### config.mk
export PLATFORM = ihp-sg13g2
export DESIGN_NAME = stack_lifo_ctrl
export DESIGN_NICKNAME = d
export VERILOG_FILES = /design/src/rtl/stack_pkg.sv /design/src/rtl/stack_row_decoder.sv /design/src/rtl/stack_lifo_ctrl.sv
export SDC_FILE = /design/constraint.sdc
export NUM_CORES = 1
export LEC_CHECK = 0
export ABC_AREA = 1
export BUFFER_PORTS_ARGS = -buffer_cell sg13g2_buf_2
export CORE_AREA = 18 18 81 84
export CTS_BUF_LIST = sg13g2_buf_8
export CTS_CLUSTER_SIZE = 4
export DETAILED_ROUTE_END_ITERATION = 10
export DIE_AREA = 0 0 99 102
export GPL_ROUTABILITY_DRIVEN = 0
export PLACE_DENSITY_LB_ADDON = 0.2
export SLEW_MARGIN = 20
export SYNTH_ARGS = -nofsm -noshare
export SYNTH_HDL_FRONTEND = slang
export SYNTH_SLANG_ARGS = --single-unit
export TNS_END_PERCENT = 20
### constraint.sdc
create_clock -name clock -period 1.1 [get_ports clock]
set_clock_uncertainty 0.1 [all_clocks]
set_input_delay 0.11 -clock clock [delete_from_list [all_inputs] [get_ports clock]]
set_output_delay 0.11 -clock clock [all_outputs]
set_load 0.01 [all_outputs]
### src/rtl/stack_pkg.sv
// Shared sizing, FSM state encoding and {push,pop} opcode encoding for the LIFO controller.
package stack_pkg;

    localparam int unsigned DEPTH  = 16;
    localparam int unsigned ADDR_W = 4;

    typedef enum logic [1:0] {
        ST_EMPTY   = 2'b00,
        ST_PARTIAL = 2'b01,
        ST_FULL    = 2'b10
    } state_t;

    typedef enum logic [1:0] {
        OP_NONE    = 2'b00,
        OP_POP     = 2'b01,
        OP_PUSH    = 2'b10,
        OP_REPLACE = 2'b11
    } op_t;

endpackage

### src/rtl/stack_row_decoder.sv
// Index-to-one-hot decoder with enable; drives the per-row clock enables of the matrix.
module stack_row_decoder #(
    parameter int unsigned DEPTH  = 16,
    parameter int unsigned ADDR_W = 4
) (
    input  logic              en,
    input  logic [ADDR_W-1:0] idx,
    output logic [DEPTH-1:0]  onehot
);

    always_comb begin
        onehot = '0;
        if (en) begin
            onehot[idx] = 1'b1;
        end
    end

endmodule

### src/rtl/stack_lifo_ctrl.sv
// LIFO sequencing controller: stack pointer, EMPTY/PARTIAL/FULL FSM, sticky error flags
// and the one-hot row write-enables for the register-matrix datapath.
module stack_lifo_ctrl
    import stack_pkg::*;
#(
    parameter int unsigned DEPTH  = stack_pkg::DEPTH,
    parameter int unsigned ADDR_W = stack_pkg::ADDR_W
) (
    input  logic              clock,
    input  logic              reset,
    input  logic              clear,
    input  logic              push,
    input  logic              pop,
    output logic [DEPTH-1:0]  row_we,
    output logic [ADDR_W-1:0] tos_addr,
    output logic [ADDR_W:0]   count,
    output logic              empty,
    output logic              full,
    output logic              overflow,
    output logic              underflow
);

    localparam int unsigned      CNT_W    = ADDR_W + 1;
    localparam logic [CNT_W-1:0] CNT_FULL = CNT_W'(DEPTH);

    state_t              state_q, state_d;
    logic [CNT_W-1:0]    count_q, count_d;
    logic [ADDR_W-1:0]   tos_q, tos_d;
    logic                empty_q, empty_d;
    logic                full_q, full_d;
    logic                ovf_q, ovf_d;
    logic                udf_q, udf_d;
    logic                we_en;
    logic [ADDR_W-1:0]   we_idx;
    op_t                 op;

    assign op = op_t'({push, pop});

    // State register; every status output moves on the same edge as the pointer.
    always_ff @(posedge clock or posedge reset) begin
        if (reset) begin
            state_q <= ST_EMPTY;
            count_q <= '0;
            tos_q   <= '0;
            empty_q <= 1'b1;
            full_q  <= 1'b0;
            ovf_q   <= 1'b0;
            udf_q   <= 1'b0;
        end else begin
            state_q <= state_d;
            count_q <= count_d;
            tos_q   <= tos_d;
            empty_q <= empty_d;
            full_q  <= full_d;
            ovf_q   <= ovf_d;
            udf_q   <= udf_d;
        end
    end

    // Next-state: pointer update and flag setting; clear overrides any request.
    always_comb begin
        state_d = state_q;
        count_d = count_q;
        ovf_d   = ovf_q;
        udf_d   = udf_q;
        tos_d   = tos_q;
        empty_d = empty_q;
        full_d  = full_q;

        if (clear) begin
            count_d = '0;
            ovf_d   = 1'b0;
            udf_d   = 1'b0;
        end else begin
            case (op)
                OP_PUSH: begin
                    if (state_q != ST_FULL) count_d = count_q + CNT_W'(1);
                    else                    ovf_d   = 1'b1;
                end
                OP_POP: begin
                    if (state_q != ST_EMPTY) count_d = count_q - CNT_W'(1);
                    else                     udf_d   = 1'b1;
                end
                OP_REPLACE: begin
                    if (state_q == ST_EMPTY) begin
                        count_d = CNT_W'(1);
                        udf_d   = 1'b1;
                    end
                end
                default: begin
                end
            endcase
        end

        if (count_d == '0)           state_d = ST_EMPTY;
        else if (count_d == CNT_FULL) state_d = ST_FULL;
        else                          state_d = ST_PARTIAL;

        tos_d   = (count_d == '0) ? '0 : ADDR_W'(count_d - CNT_W'(1));
        empty_d = (state_d == ST_EMPTY);
        full_d  = (state_d == ST_FULL);
    end

    // Row write-enable: push writes row count, replace writes row count-1 (row 0 when empty).
    always_comb begin
        we_en  = 1'b0;
        we_idx = ADDR_W'(count_q);
        if (!reset && !clear) begin
            case (op)
                OP_PUSH: begin
                    we_en = (state_q != ST_FULL);
                end
                OP_REPLACE: begin
                    we_en = 1'b1;
                    if (state_q != ST_EMPTY) we_idx = ADDR_W'(count_q - CNT_W'(1));
                end
                default: begin
                end
            endcase
        end
    end

    stack_row_decoder #(
        .DEPTH  (DEPTH),
        .ADDR_W (ADDR_W)
    ) u_row_decoder (
        .en     (we_en),
        .idx    (we_idx),
        .onehot (row_we)
    );

    assign tos_addr  = tos_q;
    assign count     = count_q;
    assign empty     = empty_q;
    assign full      = full_q;
    assign overflow  = ovf_q;
    assign underflow = udf_q;

endmodule

Word-level counts from Yosys, hierarchy flattened. Cells that the tools add are included.

Multiplexer cells: 23. Add/subtract/negate cells: 3. Reduce and logical (&&, ||, !) cells: 12. $lt $le $gt $ge: 2. Equality and inequality tests: 9.

Operator list (count): 2-to-1 mux 5 bit (4); 2-to-1 mux 16 bit (1); 2-to-1 mux 4 bit (4); case mux 5 bit (3 select lines) (1); 2-to-1 mux 1 bit (8); equality test 2 bit, second input constant (3); inequality test 3 bit, second input constant (2); adder 5 x 1 -> 5 bit, second input constant (1); equality test 5 bit, second input constant (1); logical NOT 5 bit (1); less-than comparator 4 x 5 -> 1 bit, second input constant (1); subtractor 5 x 1 -> 5 bit, second input constant (1); demux 1 bit (select 4 bit) (1); greater-or-equal comparator 4 x 1 -> 1 bit, second input constant (1); logical NOT 2 bit (2); 2-to-1 mux 2 bit (2); inequality test 2 bit, second input constant (2); case mux 1 bit (2 select lines) (2); nonzero test 2 bit (2); subtractor 4 x 1 -> 4 bit, second input constant (1); AND reduction 3 bit (1); nonzero test 3 bit (1); equality test 2 x 1 -> 1 bit, second input constant (1); logical AND 1 bit (2); 2 further kinds (3).

Register bits after elaboration: 15. Word-level logic and storage cells: 56.

Depth between registers and ports, before layout. Gate-level depths: netlist of the first run.

Word-level depth: 9. Gate-level depth with buffers: 12. Depth with buffers taken out: 12.

Hierarchy. Synthesis of the first run repeated with hierarchy kept, for this count alone.

Cell total of the unflattened synthesis: 159. Area total of the unflattened synthesis: 1921.4 um^2.

By module, submodules not included: stack_lifo_ctrl (cells each 127, times used 1, area each 1681.9 um^2, sequential area each 685.8 um^2); stack_row_decoder (cells each 32, times used 1, area each 239.5 um^2, sequential area each 0.0 um^2).

Worst setup path after synthesis of the first run. Ideal clock, no wire load.

Path type: input to output. Start: input reset. End: output row_we[10]. Cell stages on the path: 8. Arrival time: 1.085 ns. Buffers on the path: 0. Data required time: 0.890 ns. Setup slack: -0.195 ns. Path through: inv_1 > nand2_1 > nor2_2 > nor2_1 > a21oi_1 > nand2_1 > nor2_1 > nor2b_1.

Longest elaborated chain between the ends: 8. Elaborated cells on any way between the ends: 10. Classes of those cells: order compare (2); mux (5); reduce/logical (3).

RTL lines: start: declaration (RTL line stack_lifo_ctrl.sv:10) `input logic reset,`; logical NOT 1 bit * (RTL line stack_lifo_ctrl.sv:108) `if (!reset && !clear) begin`; logical AND 1 bit * (RTL line stack_lifo_ctrl.sv:108); 2-to-1 mux 4 bit (RTL line stack_lifo_ctrl.sv:108); less-than comparator 4 x 5 -> 1 bit (implied by the code) or greater-or-equal comparator 4 x 1 -> 1 bit (tied branches) (RTL line stack_row_decoder.sv:14) `onehot[idx] = 1'b1;`; logical AND 1 bit (implied by the code) (RTL line stack_row_decoder.sv:14); 2-to-1 mux 1 bit (implied by the code) (RTL line stack_row_decoder.sv:14); demux 1 bit (select 4 bit) (RTL line stack_row_decoder.sv:14); 2-to-1 mux 16 bit * (RTL line stack_row_decoder.sv:13) `if (en) begin`; end: declaration (RTL line stack_lifo_ctrl.sv:14) `output logic [DEPTH-1:0] row_we,`.

Every way passes the cells marked *; elsewhere a longest branch is shown, timed or not.

Worst setup path after layout of the first run.
Start: register count_q[0], in the netlist count[0]. End: output row_we[4].

Longest elaborated chain between the ends: 9. Elaborated cells on any way between the ends: 10. Classes of those cells: add/sub (1); order compare (2); mux (6); reduce/logical (1).

RTL lines: start: declaration (RTL line stack_lifo_ctrl.sv:27) `logic [CNT_W-1:0] count_q, count_d;`; start signal: assignment (RTL line stack_lifo_ctrl.sv:51) `count_q <= count_d;`; subtractor 5 x 1 -> 5 bit (RTL line stack_lifo_ctrl.sv:115) `if (state_q != ST_EMPTY) we_idx = ADDR_W'(count_q - CNT_W'(1));`; 2-to-1 mux 4 bit (RTL line stack_lifo_ctrl.sv:115); 2-to-1 mux 4 bit (RTL line stack_lifo_ctrl.sv:109) `case (op)`; 2-to-1 mux 4 bit * (RTL line stack_lifo_ctrl.sv:108); less-than comparator 4 x 5 -> 1 bit (implied by the code) or greater-or-equal comparator 4 x 1 -> 1 bit (tied branches) (RTL line stack_row_decoder.sv:14); logical AND 1 bit (implied by the code) (RTL line stack_row_decoder.sv:14); 2-to-1 mux 1 bit (implied by the code) (RTL line stack_row_decoder.sv:14); demux 1 bit (select 4 bit) * (RTL line stack_row_decoder.sv:14); 2-to-1 mux 16 bit * (RTL line stack_row_decoder.sv:13).

Marks and branches as above.

==> key figures, run 1 <==
Power and ir drop
  • Final Total Pwr: between 0.0015 and 0.002 W
  • Clock Power Share: 0.176
  • Maximum resistive drop on vdd: 8.83 mV
  • Pleak: between 90 and 100 nW
  • Cell Int Power: between 0.001 and 0.0015 W
  • Pwr per Cell Area: around 640 mW/mm^2
  • Net switching power figure: about 0.00047 W
  • Switching Fraction: 0.268
  • Combinational power share: 0.343
  • Sequential group share of total power: 0.481

Worst hold path
  • Hold crit path type: in2reg
  • Hold depth: 3
  • Origin of the worst min-delay path: clear
  • Worst Hold Endpoint: underflow$_DFFE_PP0P_

Route
  • Final routed wirelength across all metal layers: around 4600 um
  • Via count: between 1000 and 1500
  • Vias per inst: a little over 5
  • Number of nets still failing antenna checks after routing: 0
  • Iter 0 DRT Violations: 69
  • Residual DRC count: 0
  • First drt pass iteration count: 4
  • Average routed wire per standard cell: between 15 and 20 um

Run
  • Number of max-capacitance violations reported: 0

Clocking
  • Cts bufs inserted: 3
  • CTS H-Tree Depth: 1
  • Number of sinks driven by the clock tree: 14
  • Root cell of the clock tree: buf_8
  • Max Buffers Root-to-Sink: 2
  • Clock latency of the later-clocked register in the worst-skew pair: between 0.1 and 0.15 ns
  • CTS clk-pin slew, worst paths: around 0.030 ns
  • Hold-fix buffers at CTS: 0
  • TritonCTS clock tree: built

Layout
  • Final core utilization: 0.690
  • Synth-to-Final Area Change: 49.2%
  • Commonest cells after routing, fill and taps aside: buf_1 (46), buf_2 (37), nand2_1 (22)
  • Fraction of final layout cells with drive strength greater than 1: 0.412
  • Number of nets in the layout: 249
  • Antenna diode instance count: 0
  • Post-route design area: ~0.0028 mm^2
  • Most common library cell in the layout ignoring fill and taps: buf_1

Timing
  • Share of the clock period used by the worst path after layout: 1.25
  • # setup viols final: 26
  • Final Hold Slack: approximately 0.16 ns
  • Number of max-fanout violations in the final report: 0
  • Sum of negative setup slack: -5.88 ns
  • Setup repair after global routing missed its margin: yes
  • Number of hold-slack violations in the final timing report: 0
  • Maximum operating frequency: between 700 and 800 MHz
  • Final critical path time including I/O delays and setup: 1.37 ns
  • Post-route worst setup slack: -0.271 ns
  • Slew at the pin with the worst max-slew slack: roughly 0.22 ns
  • Worst-case headroom to the max-slew limit: 0.913
  • Count of final max-slew check failures: 0

Critical path
  • Worst EP required: around 0.89 ns
  • Startpoint class of the critical path: flop
  • R2R setup slack: -0.25 ns
  • Signal arrival time at the worst endpoint: 1.16 ns
  • RR Endpoint: tos_addr[1]$_DFF_PP0_
  • Number of cells on the worst reg-to-reg path: 11
  • Kind of critical path: reg2out
  • Critical path peak fanout: 5
  • CP endpoint kind: primary output
  • Reg2Reg Launch Point: count[0]$_DFF_PP0_

Global route
  • Wire length of the first global-routing pass: ~7300 um
  • Overall global routing resource usage: 0.0650
  • Initial antenna violation count: 0
  • Number of global-route vias before repair: about 1200
  • GR Overflow Total: 0
  • Maximum number of pins on one net before global-route repair: 9

Placed design
  • DP Wirelength: 3790 um
  • Port buffer count: 33
  • Cell area reported after detailed placement: around 0.0025 mm^2

Die
  • Die Area: roughly 0.01 mm^2
  • Die Height: 102 um
  • Number of placement rows: 17
  • Starting density of the core: 0.463
  • Core area: between 0.004 and 0.005 mm^2
  • Top-Level Pins: 34
  • Die width: 99 um
  • N_taps: 0

Logic synthesis
  • Syn avg cell area: around 12 um^2
  • Cells after synthesis: roughly 160
  • Number of warning messages in the yosys log: 1
  • Post-synthesis sequential element count: 14
  • Syn_nets: about 160
  • Sequential area share after synthesis: 0.370
  • Mapped Area: roughly 0.0019 mm^2
  • Distinct cells, synth: 19

Outcome
  • Outcome: finished with violations
  • Violated checks: negative setup slack
==> registers in the layout, summed over array words and instances (netlist names) <==
signal     count
tos_addr       4
full           1
empty          1
count          5
state_q        1
underflow      1
overflow       1
==> timing repair <==
action	4_1_cts	5_1_grt
setup endpoints to repair	27	27
cloned	0	0
pin swaps	11	10
endpoints found under the hold margin	0	0
setup buffers	5	3
gates resized for setup	26	14
==> cell families (layout without fill, tap and decap cells) <==
family          Yosys count  in the layout  synth area share
flops                    14             14             0.370
buf+inv                  26            113            0.0831
simple gates            100            100             0.464
xor+xnor                  1              1           0.00782
compound gates           15             15            0.0753
==> metrics by stage <==
| step | setup WS (ns) | cells |
|---|---|---|
| global placement | -0.187 | 231 |
| CTS | -0.248 | 240 |
| detailed placement | -0.248 | 231 |
| finish | -0.271 | 243 |
| global route | -0.375 | 243 |
| floorplan | -0.0950 | 156 |
==> layout make-up <==
type                    count  area (um^2)
multi-input cells         116         1160
fillers                   205         1240
clock buffers               3         70.8
inverters                  26          167
flip-flops and latches     14          691
repair buffers             83          670
clock inverters             1         5.44
==> power groups by stage <==
stage | registers, W | logic (W) | clock network [W]
after floorplan | 0.000865 | 0.000271 | 0
after global placement | 0.000851 | 0.000479 | 0
after detailed placement | 0.000850 | 0.000500 | 0
after CTS | 0.000848 | 0.000562 | 0.000316
after global routing | 0.000855 | 0.000666 | 0.000333
final | 0.000848 | 0.000604 | 0.000310
==> synth_stat cells, drive strengths merged <==
cell,count,area (um^2)
nor2,16,138
inv,26,154
dfrbpq,14,686
a21oi,11,99.8
nand3,9,81.6
nand2,43,334
nand4,2,21.8
o21ai,3,27.2
xnor2,1,14.5
nand2b,4,36.3
a21o,1,12.7
nor3,5,52.6
nor2b,21,198
==> worst max path at each step <==
stage,startpoint,endpoint,slack (ns)
floorplan,count[1]$_DFF_PP0_,tos_addr[0]$_DFF_PP0_,-0.1
global placement,count[1]$_DFF_PP0_,row_we[1],-0.19
detailed placement,count[1]$_DFF_PP0_,row_we[4],-0.25
CTS,count[0]$_DFF_PP0_,row_we[4],-0.25
global route,count[0]$_DFF_PP0_,row_we[10],-0.38
finish,count[0]$_DFF_PP0_,row_we[4],-0.27
==> layer usage <==
layer / routed length [um] / global-route usage
Metal5: 0 / 0
Metal4: 254 / 0
Metal3: 1600 / 0.0814
Metal2: 2780 / 0.190
==> worst max-delay path: stages (launching register included) <==
cell and delay, ns:
dfrbpq_2 0.21, nor2_2 0.11, nand3_1 0.14, nand2_1 0.07
nand2_2 0.06, a21oi_2 0.12, nand2_2 0.12, nor3_2 0.09
buf_2 0.11
Note: power is estimated with default switching activity, not from simulation.
==> run 2: changes to the inputs <==
CORE_AREA = default   (was 18 18 81 84)
CORE_UTILIZATION = 49   (was default)
DIE_AREA = default   (was 0 0 99 102)
SYNTH_HIERARCHICAL = 1   (was default)
==> run 2 against run 1 <==
Against the previous run: sequential share of layout area shrank 1.5 points; setup slack worse by 0.047 ns; utilization is 9.8 points higher; die area down 5.6%; sequential power increased by 2.6%; total power increased by 10%; combinational power grew 25%; cell count rose by 4.5%; critical endpoint is now row_we[13]; clock power up 2%; largest cell class unchanged; the flow still finishes with violations (negative setup slack); largest power group unchanged; fmax is 3.3% lower; critical path type unchanged.
==> key figures, run 2 <==
Outcome
  • Outcome: finished with violations (unchanged)
  • Violated checks: negative setup slack (unchanged)

Placed design
  • Cell area reported after detailed placement: 0.00266 mm^2 (was 0.00247 mm^2)
  • Post-placement worst setup slack: -0.259 ns (was -0.248 ns)
  • DP Wirelength: 3640 um (was 3790 um)
  • Port buffer count: 33 (unchanged)

Timing
  • Slew at the pin with the worst max-slew slack: 0.257 ns (was 0.219 ns)
  • Final critical path time including I/O delays and setup: 1.42 ns (was 1.37 ns)
  • Worst-case headroom to the max-slew limit: 0.897 (was 0.913)
  • Number of max-fanout violations in the final report: 0 (unchanged)
  • # setup viols final: 25 (was 26)
  • Post-route worst setup slack: -0.319 ns (was -0.271 ns)
  • Final Hold Slack: 0.191 ns (was 0.162 ns)
  • Share of the clock period used by the worst path after layout: 1.29 (was 1.25)
  • Number of hold-slack violations in the final timing report: 0 (unchanged)
  • Maximum operating frequency: 705 MHz (was 729 MHz)
  • Setup repair after global routing missed its margin: yes (unchanged)
  • Count of final max-slew check failures: 0 (unchanged)

Route
  • Sum of Metal4 wire segment lengths after detailed routing: 302 um (was 254 um)
  • Number of nets still failing antenna checks after routing: 0 (unchanged)
  • First drt pass iteration count: 4 (unchanged)
  • Iter 0 DRT Violations: 91 (was 69)
  • Routed length on Metal2: 2960 um (was 2780 um)
  • Residual DRC count: 0 (unchanged)
  • Via count: 1324 (was 1244)
  • Average routed wire per standard cell: 19.8 um (was 19.1 um)
  • Final routed wirelength across all metal layers: 5040 um (was 4640 um)
  • Vias per inst: 5.21 (was 5.12)
  • Wire length on Metal3: 1770 um (was 1600 um)

Layout
  • Commonest cells after routing, fill and taps aside: buf_1 (45), buf_2 (42), nor2_2 (25), nand2_1 (25), nand2_2 (21) (was buf_1 (46), buf_2 (37), nand2_1 (22))
  • Most common library cell in the layout ignoring fill and taps: buf_1 (unchanged)
  • Filler cell count in the final layout: 173 (was 205)
  • Number of nets in the layout: 260 (was 249)
  • Antenna diode instance count: 0 (unchanged)
  • Post-route design area: 0.00295 mm^2 (was 0.00277 mm^2)
  • Flip-flop count of the largest register after layout: 5 (unchanged)
  • Synth-to-Final Area Change: 53.6% (was 49.2%)
  • Fraction of final layout cells with drive strength greater than 1: 0.500 (was 0.412)
  • Final core utilization: 0.788 (was 0.690)

Clocking
  • TritonCTS clock tree: built (unchanged)
  • Max Buffers Root-to-Sink: 2 (unchanged)
  • Number of sinks driven by the clock tree: 14 (unchanged)
  • Root cell of the clock tree: buf_8 (unchanged)
  • Cts bufs inserted: 3 (unchanged)
  • CTS clk-pin slew, worst paths: 0.03 ns (about the same)
  • CTS H-Tree Depth: 1 (unchanged)
  • Clock latency of the later-clocked register in the worst-skew pair: 0.13 ns (was 0.12 ns)

Die
  • N_taps: 0 (unchanged)
  • Die Height: 97.6 um (was 102 um)
  • Number of placement rows: 16 (was 17)
  • Die Area: 0.00953 mm^2 (was 0.0101 mm^2)
  • Starting density of the core: 0.513 (was 0.463)
  • Core area: 0.00374 mm^2 (was 0.00401 mm^2)
  • Die width: 97.6 um (was 99 um)
  • Top-Level Pins: 34 (unchanged)

Run
  • Number of max-capacitance violations reported: 0 (unchanged)

Critical path
  • Signal arrival time at the worst endpoint: 1.21 ns (was 1.16 ns)
  • Critical path peak fanout: 4 (was 5)
  • Worst EP required: 0.89 ns (about the same)
  • CP endpoint kind: primary output (unchanged)
  • Startpoint class of the critical path: flop (unchanged)
  • Kind of critical path: reg2out (unchanged)

Global route
  • Number of global-route vias before repair: 1274 (was 1163)
  • Maximum number of pins on one net before global-route repair: 9 (unchanged)
  • Wire length of the first global-routing pass: 7780 um (was 7320 um)
  • Initial antenna violation count: 0 (unchanged)
  • GR Overflow Total: 0 (unchanged)
  • Overall global routing resource usage: 0.0726 (was 0.0650)

Logic synthesis
  • Top-count cell post-synth: nand2_1 (unchanged)
  • Number of warning messages in the yosys log: 4 (was 1)
  • Top flip-flop cell by instance count after synthesis: dfrbpq_1 (unchanged)
  • Syn avg cell area: 12.1 um^2 (was 11.9 um^2)
  • Largest area contributor in the netlist: dfrbpq_1 (unchanged)
  • Post-synthesis sequential element count: 14 (unchanged)
  • Synth cell count leaders: nand2_1 (38), nor2_1 (20), inv_1 (18) (was nand2_1 (37), inv_1 (21), nor2b_1 (19))
  • Mapped Area: 0.00192 mm^2 (was 0.00186 mm^2)
  • Sequential area share after synthesis: 0.357 (was 0.370)
  • Distinct cells, synth: 19 (unchanged)
  • Cells after synthesis: 159 (was 156)
  • Top area cells in the synthesized netlist: dfrbpq_1 (36%), nand2_1 (14%), nor2_1 (7.6%) (was dfrbpq_1 (37%), nand2_1 (14%), nor2b_1 (9.3%))
  • Syn_nets: 164 (was 161)
  • Post-synth top area share: 0.357 (was 0.370)

Worst hold path
  • Hold crit path type: reg2reg (was in2reg)

Power and ir drop
  • Pleak: 74.0 nW (was 95.4 nW)
  • Pwr per Cell Area: 658 mW/mm^2 (was 636 mW/mm^2)
  • Maximum resistive drop on vdd: 8.43 mV (was 8.83 mV)
-- run 2: cell types whose count changed after synthesis, moves of 4 or more --
cell,change
nor3_1,-4
nor2_2,+4
nor2_1,+10
nor2b_1,-12
a21oi_1,-7
-- run 2: cell type report --
type                    instances  area, um^2  area share
inverters                      26         225      0.0762
multi-input cells             119        1180       0.401
flip-flops and latches         14         693       0.235
clock inverters                 1        5.44     0.00184
repair buffers                 91         775       0.262
clock buffers                   3        70.8      0.0240
-- run 2: power breakdown --
| group | internal (W) | switching (W) |
|---|---|---|
| registers | 0.000839 | 0.0000310 |
| clock network | 0.000204 | 0.000113 |
| logic | 0.000335 | 0.000421 |
-- run 2: path summary, 6_finish.rpt --
check / from / to / slack (ns) / cells past startpoint
setup / recovery: full$_DFF_PP0_ / row_we[13] / -0.32 / 10
hold / removal: overflow$_DFFE_PP0P_ / overflow$_DFFE_PP0P_ / 0.19 / 2
setup reg to reg: full$_DFF_PP0_ / tos_addr[0]$_DFF_PP0_ / -0.25 / 12
hold reg to reg: overflow$_DFFE_PP0P_ / overflow$_DFFE_PP0P_ / 0.19 / 2
max in group asynchronous: reset / state_q[0]$_DFF_PP0_ / 0.27 / 4
min in group asynchronous: reset / tos_addr[1]$_DFF_PP0_ / 0.37 / 3
-- run 2: repair_timing --
action                                  in CTS  in global routing
pin swaps                                   15                 15
resized for setup                           11                 19
endpoints found under the setup margin      24                 26
hold buffers                                 0                  0
setup buffers                               11                  8
-- run 2: routing by layer --
metal / track usage / share of wire / up-vias
Metal2: 0.214 / 0.59 / 577
Metal3: 0.0898 / 0.35 / 51
Metal5: 0 / 0 / -
Metal4: 0.00421 / 0.060 / 0
Metal1: - / - / 696
-- run 2: metrics by stage --
stage	TNS (ns)	instances	total power [W]
after floorplan	-0.306	159	0.00124
after global placement	-3.25	233	0.00148
after detailed placement	-4.33	233	0.00150
after CTS	-5.58	248	0.00189
after global routing	-8.79	254	0.00206
final	-6.41	254	0.00194
-- run 2: kinds of logic (layout without fill, tap and decap cells) --
group,after synthesis,in the layout,share of synthesized area
buffers and inverters,26,121,0.0888
flip-flops,14,14,0.357
AND/OR/NAND/NOR,105,105,0.475
XOR/XNOR,1,1,0.00755
multiplexers,1,1,0.00944
AO/OA/AOI/OAI,12,12,0.0623
-- run 2: worst max-delay path, stage by stage, from the launching register on --
cell	delay (ns)
dfrbpq_2	0.21
inv_4	0.03
nand2_2	0.05
nand4_1	0.15
nand2_2	0.08
nand2_2	0.04
o21ai_1	0.11
nand2_2	0.16
buf_2	0.11
nor2_2	0.05
buf_2	0.09
==> run 3: changes to the inputs <==
clock period = 1.26 ns   (was 1.1 ns; I/O delays follow)
==> run 3 against run 2 <==
Against the previous run: the run still ends with negative setup slack unresolved; clock-buffer cell count stayed put; critical path depth grew 2; die area is the same; combinational power shrank 15%; utilization decreased by 3.7 points; sequential share of layout area increased by 1.2 points; highest routed layer unchanged; cell count is 5.5% lower; sequential cell count stayed put; global-route usage shrank 0.24 points; non-clock buffer count is 13 lower; register-to-register slack gained 0.14 ns; total power shrank 13%; largest cell class unchanged.
==> key figures, run 3 (synthesis results as in run 2) <==
Outcome
  • Outcome: finished with violations (unchanged)
  • Violated checks: negative setup slack (unchanged)

Clocking
  • CTS clk-pin slew, worst paths: 0.03 ns (about the same)
  • Clock latency of the later-clocked register in the worst-skew pair: 0.13 ns (about the same)
  • Number of sinks driven by the clock tree: 14 (unchanged)
  • Max Buffers Root-to-Sink: 2 (unchanged)
  • Cts bufs inserted: 3 (unchanged)
  • TritonCTS clock tree: built (unchanged)
  • Root cell of the clock tree: buf_8 (unchanged)
  • CTS H-Tree Depth: 1 (unchanged)

Layout
  • Most common library cell in the layout ignoring fill and taps: buf_2 (was buf_1)
  • Flip-flop count of the largest register after layout: 5 (unchanged)
  • Antenna diode instance count: 0 (unchanged)
  • Fraction of final layout cells with drive strength greater than 1: 0.488 (was 0.500)
  • Number of nets in the layout: 247 (was 260)
  • Synth-to-Final Area Change: 46.5% (was 53.6%)
  • Filler cell count in the final layout: 169 (was 173)
  • Commonest cells after routing, fill and taps aside: buf_2 (41), buf_1 (30), nand2_1 (29) (was buf_1 (45), buf_2 (42), nor2_2 (25), nand2_1 (25), nand2_2 (21))

Placed design
  • Port buffer count: 33 (unchanged)
  • DP Wirelength: 3560 um (was 3640 um)
  • Post-placement worst setup slack: -0.0901 ns (was -0.259 ns)

Timing
  • # setup viols final: 23 (was 25)
  • Count of final max-slew check failures: 0 (unchanged)
  • Maximum operating frequency: approximately 700 MHz
  • Number of hold-slack violations in the final timing report: 0 (unchanged)
  • Number of max-fanout violations in the final report: 0 (unchanged)
  • Setup repair after global routing missed its margin: yes (unchanged)
  • Post-route worst setup slack: -0.138 ns (was -0.319 ns)
  • Sum of negative setup slack: -2.56 ns (was -6.41 ns)
  • Share of the clock period used by the worst path after layout: 1.11
  • Final critical path time including I/O delays and setup: approximately 1.4 ns
  • Worst-case headroom to the max-slew limit: 0.927 (was 0.897)
  • Slew at the pin with the worst max-slew slack: 0.183 ns (was 0.257 ns)

Global route
  • GR Overflow Total: 0 (unchanged)
  • Maximum number of pins on one net before global-route repair: 8 (was 9)
  • Metal2 Track Usage GR: 0.208 (was 0.214)
  • Metal4 track demand over resource in global routing: 0.00210 (was 0.00421)
  • Initial antenna violation count: 0 (unchanged)
  • Metal3 usage: 0.0874 (was 0.0898)
  • Overall global routing resource usage: 0.0702 (was 0.0726)
  • Wire length of the first global-routing pass: 7350 um (was 7780 um)
  • Layer with the highest usage: Metal2 (unchanged)
  • Number of global-route vias before repair: 1178 (was 1274)

Worst hold path
  • Hold depth: 2 (unchanged)
  • Origin of the worst min-delay path: overflow$_DFFE_PP0P_ (unchanged)
  • Worst Hold Endpoint: overflow$_DFFE_PP0P_ (unchanged)
  • Hold crit path type: reg2reg (unchanged)

Power and ir drop
  • Maximum resistive drop on vdd: 8.12 mV (was 8.43 mV)
  • Pleak: 82.1 nW (was 74.0 nW)
  • Pwr per Cell Area: 598 mW/mm^2 (was 658 mW/mm^2)

Critical path
  • Signal arrival time at the worst endpoint: 1.17 ns (was 1.21 ns)
  • Kind of critical path: reg2out (unchanged)
  • R2R setup slack: -0.11 ns (was -0.25 ns)
  • Reg2Reg Launch Point: state_q[0]$_DFF_PP0_ (was full$_DFF_PP0_)
  • Number of cells on the worst reg-to-reg path: 13 (was 12)
  • RR Endpoint: tos_addr[0]$_DFF_PP0_ (unchanged)
  • CP endpoint kind: primary output (unchanged)
  • Startpoint class of the critical path: flop (unchanged)
  • Critical path peak fanout: 4 (unchanged)
  • Worst EP required: 1.03 ns (was 0.89 ns)

Route
  • Residual DRC count: 0 (unchanged)
  • Number of nets still failing antenna checks after routing: 0 (unchanged)
  • First drt pass iteration count: 4 (unchanged)
  • Iter 0 DRT Violations: 88 (was 91)
  • Final routed wirelength across all metal layers: 4820 um (was 5040 um)
  • Via count: 1307 (was 1324)
  • Average routed wire per standard cell: 20.1 um (was 19.8 um)
  • Vias per inst: 5.45 (was 5.21)

Die
  • Die Area: 0.00953 mm^2 (unchanged)
  • Die width: 97.6 um (unchanged)
  • Core area: 0.00374 mm^2 (unchanged)
  • N_taps: 0 (unchanged)
  • Starting density of the core: 0.513 (unchanged)
  • Top-Level Pins: 34 (unchanged)
  • Number of placement rows: 16 (unchanged)
  • Die Height: 97.6 um (unchanged)

Run
  • Number of max-capacitance violations reported: 0 (unchanged)
## run 3: what timing repair did
action / 4_1_cts / 5_1_grt
hold buffers: 0 / 0
setup endpoints to repair: 22 / 23
resized for setup: 27 / 13
pin swaps: 16 / 13
setup buffers: 10 / 7
## run 3: per-layer routing
| layer | vias to the layer above | wire [um] | share of wire |
|---|---|---|---|
| Metal2 | 585 | 2700 | 0.56 |
| Metal4 | 0 | 296 | 0.061 |
| Metal3 | 58 | 1830 | 0.38 |
| Metal1 | 664 | - | - |
| Metal5 | - | 0 | 0 |
## run 3: worst max path at each step
| stage | start | endpoint | slack [ns] |
|---|---|---|---|
| final | full$_DFF_PP0_ | row_we[10] | -0.14 |
| after global routing | state_q[0]$_DFF_PP0_ | row_we[5] | -0.26 |
| after CTS | state_q[0]$_DFF_PP0_ | row_we[11] | -0.09 |
| after detailed placement | clear | row_we[3] | -0.09 |
| after global placement | clear | row_we[5] | -0.03 |
| after floorplan | count[0]$_DFF_PP0_ | row_we[12] | 0.04 |
## run 3: worst max-delay path: stages (launching register included)
cell      delay (ns)
dfrbpq_2        0.19
inv_2           0.05
nand2_2         0.08
nand3_1         0.07
buf_2           0.09
nand2_2         0.05
nand2_2         0.03
o21ai_1         0.07
buf_2           0.11
nor2_2          0.08
inv_2           0.06
nor2_1          0.07
buf_2           0.09
## run 3: where the power goes
| part | switching, W | internal [W] | total (W) |
|---|---|---|---|
| Clock | 0.0000968 | 0.000176 | 0.000272 |
| Sequential | 0.0000305 | 0.000733 | 0.000763 |
| Combinational | 0.000348 | 0.000297 | 0.000646 |
## run 3: cell type report
type | count | area, um^2 | area share
Timing Repair Buffer | 78 | 719 | 0.255
Sequential cell | 14 | 693 | 0.246
Clock buffer | 3 | 70.8 | 0.0251
Inverter | 26 | 181 | 0.0645
Multi-Input combinational cell | 119 | 1150 | 0.409
## run 3: per-stage QoR
step	cells	hold slack, ns	area (um^2)	utilization	power, W
6_report	240	0.198	2810	0.751	0.00168
5_1_grt	240	0.211	2810	0.751	0.00178
4_1_cts	233	0.195	2700	0.720	0.00160
3_5_place_dp	220	0.188	2450	0.655	0.00126
3_3_place_gp	220	0.184	2450	0.655	0.00124
2_1_floorplan	159	0.0787	1930	-	0.00107
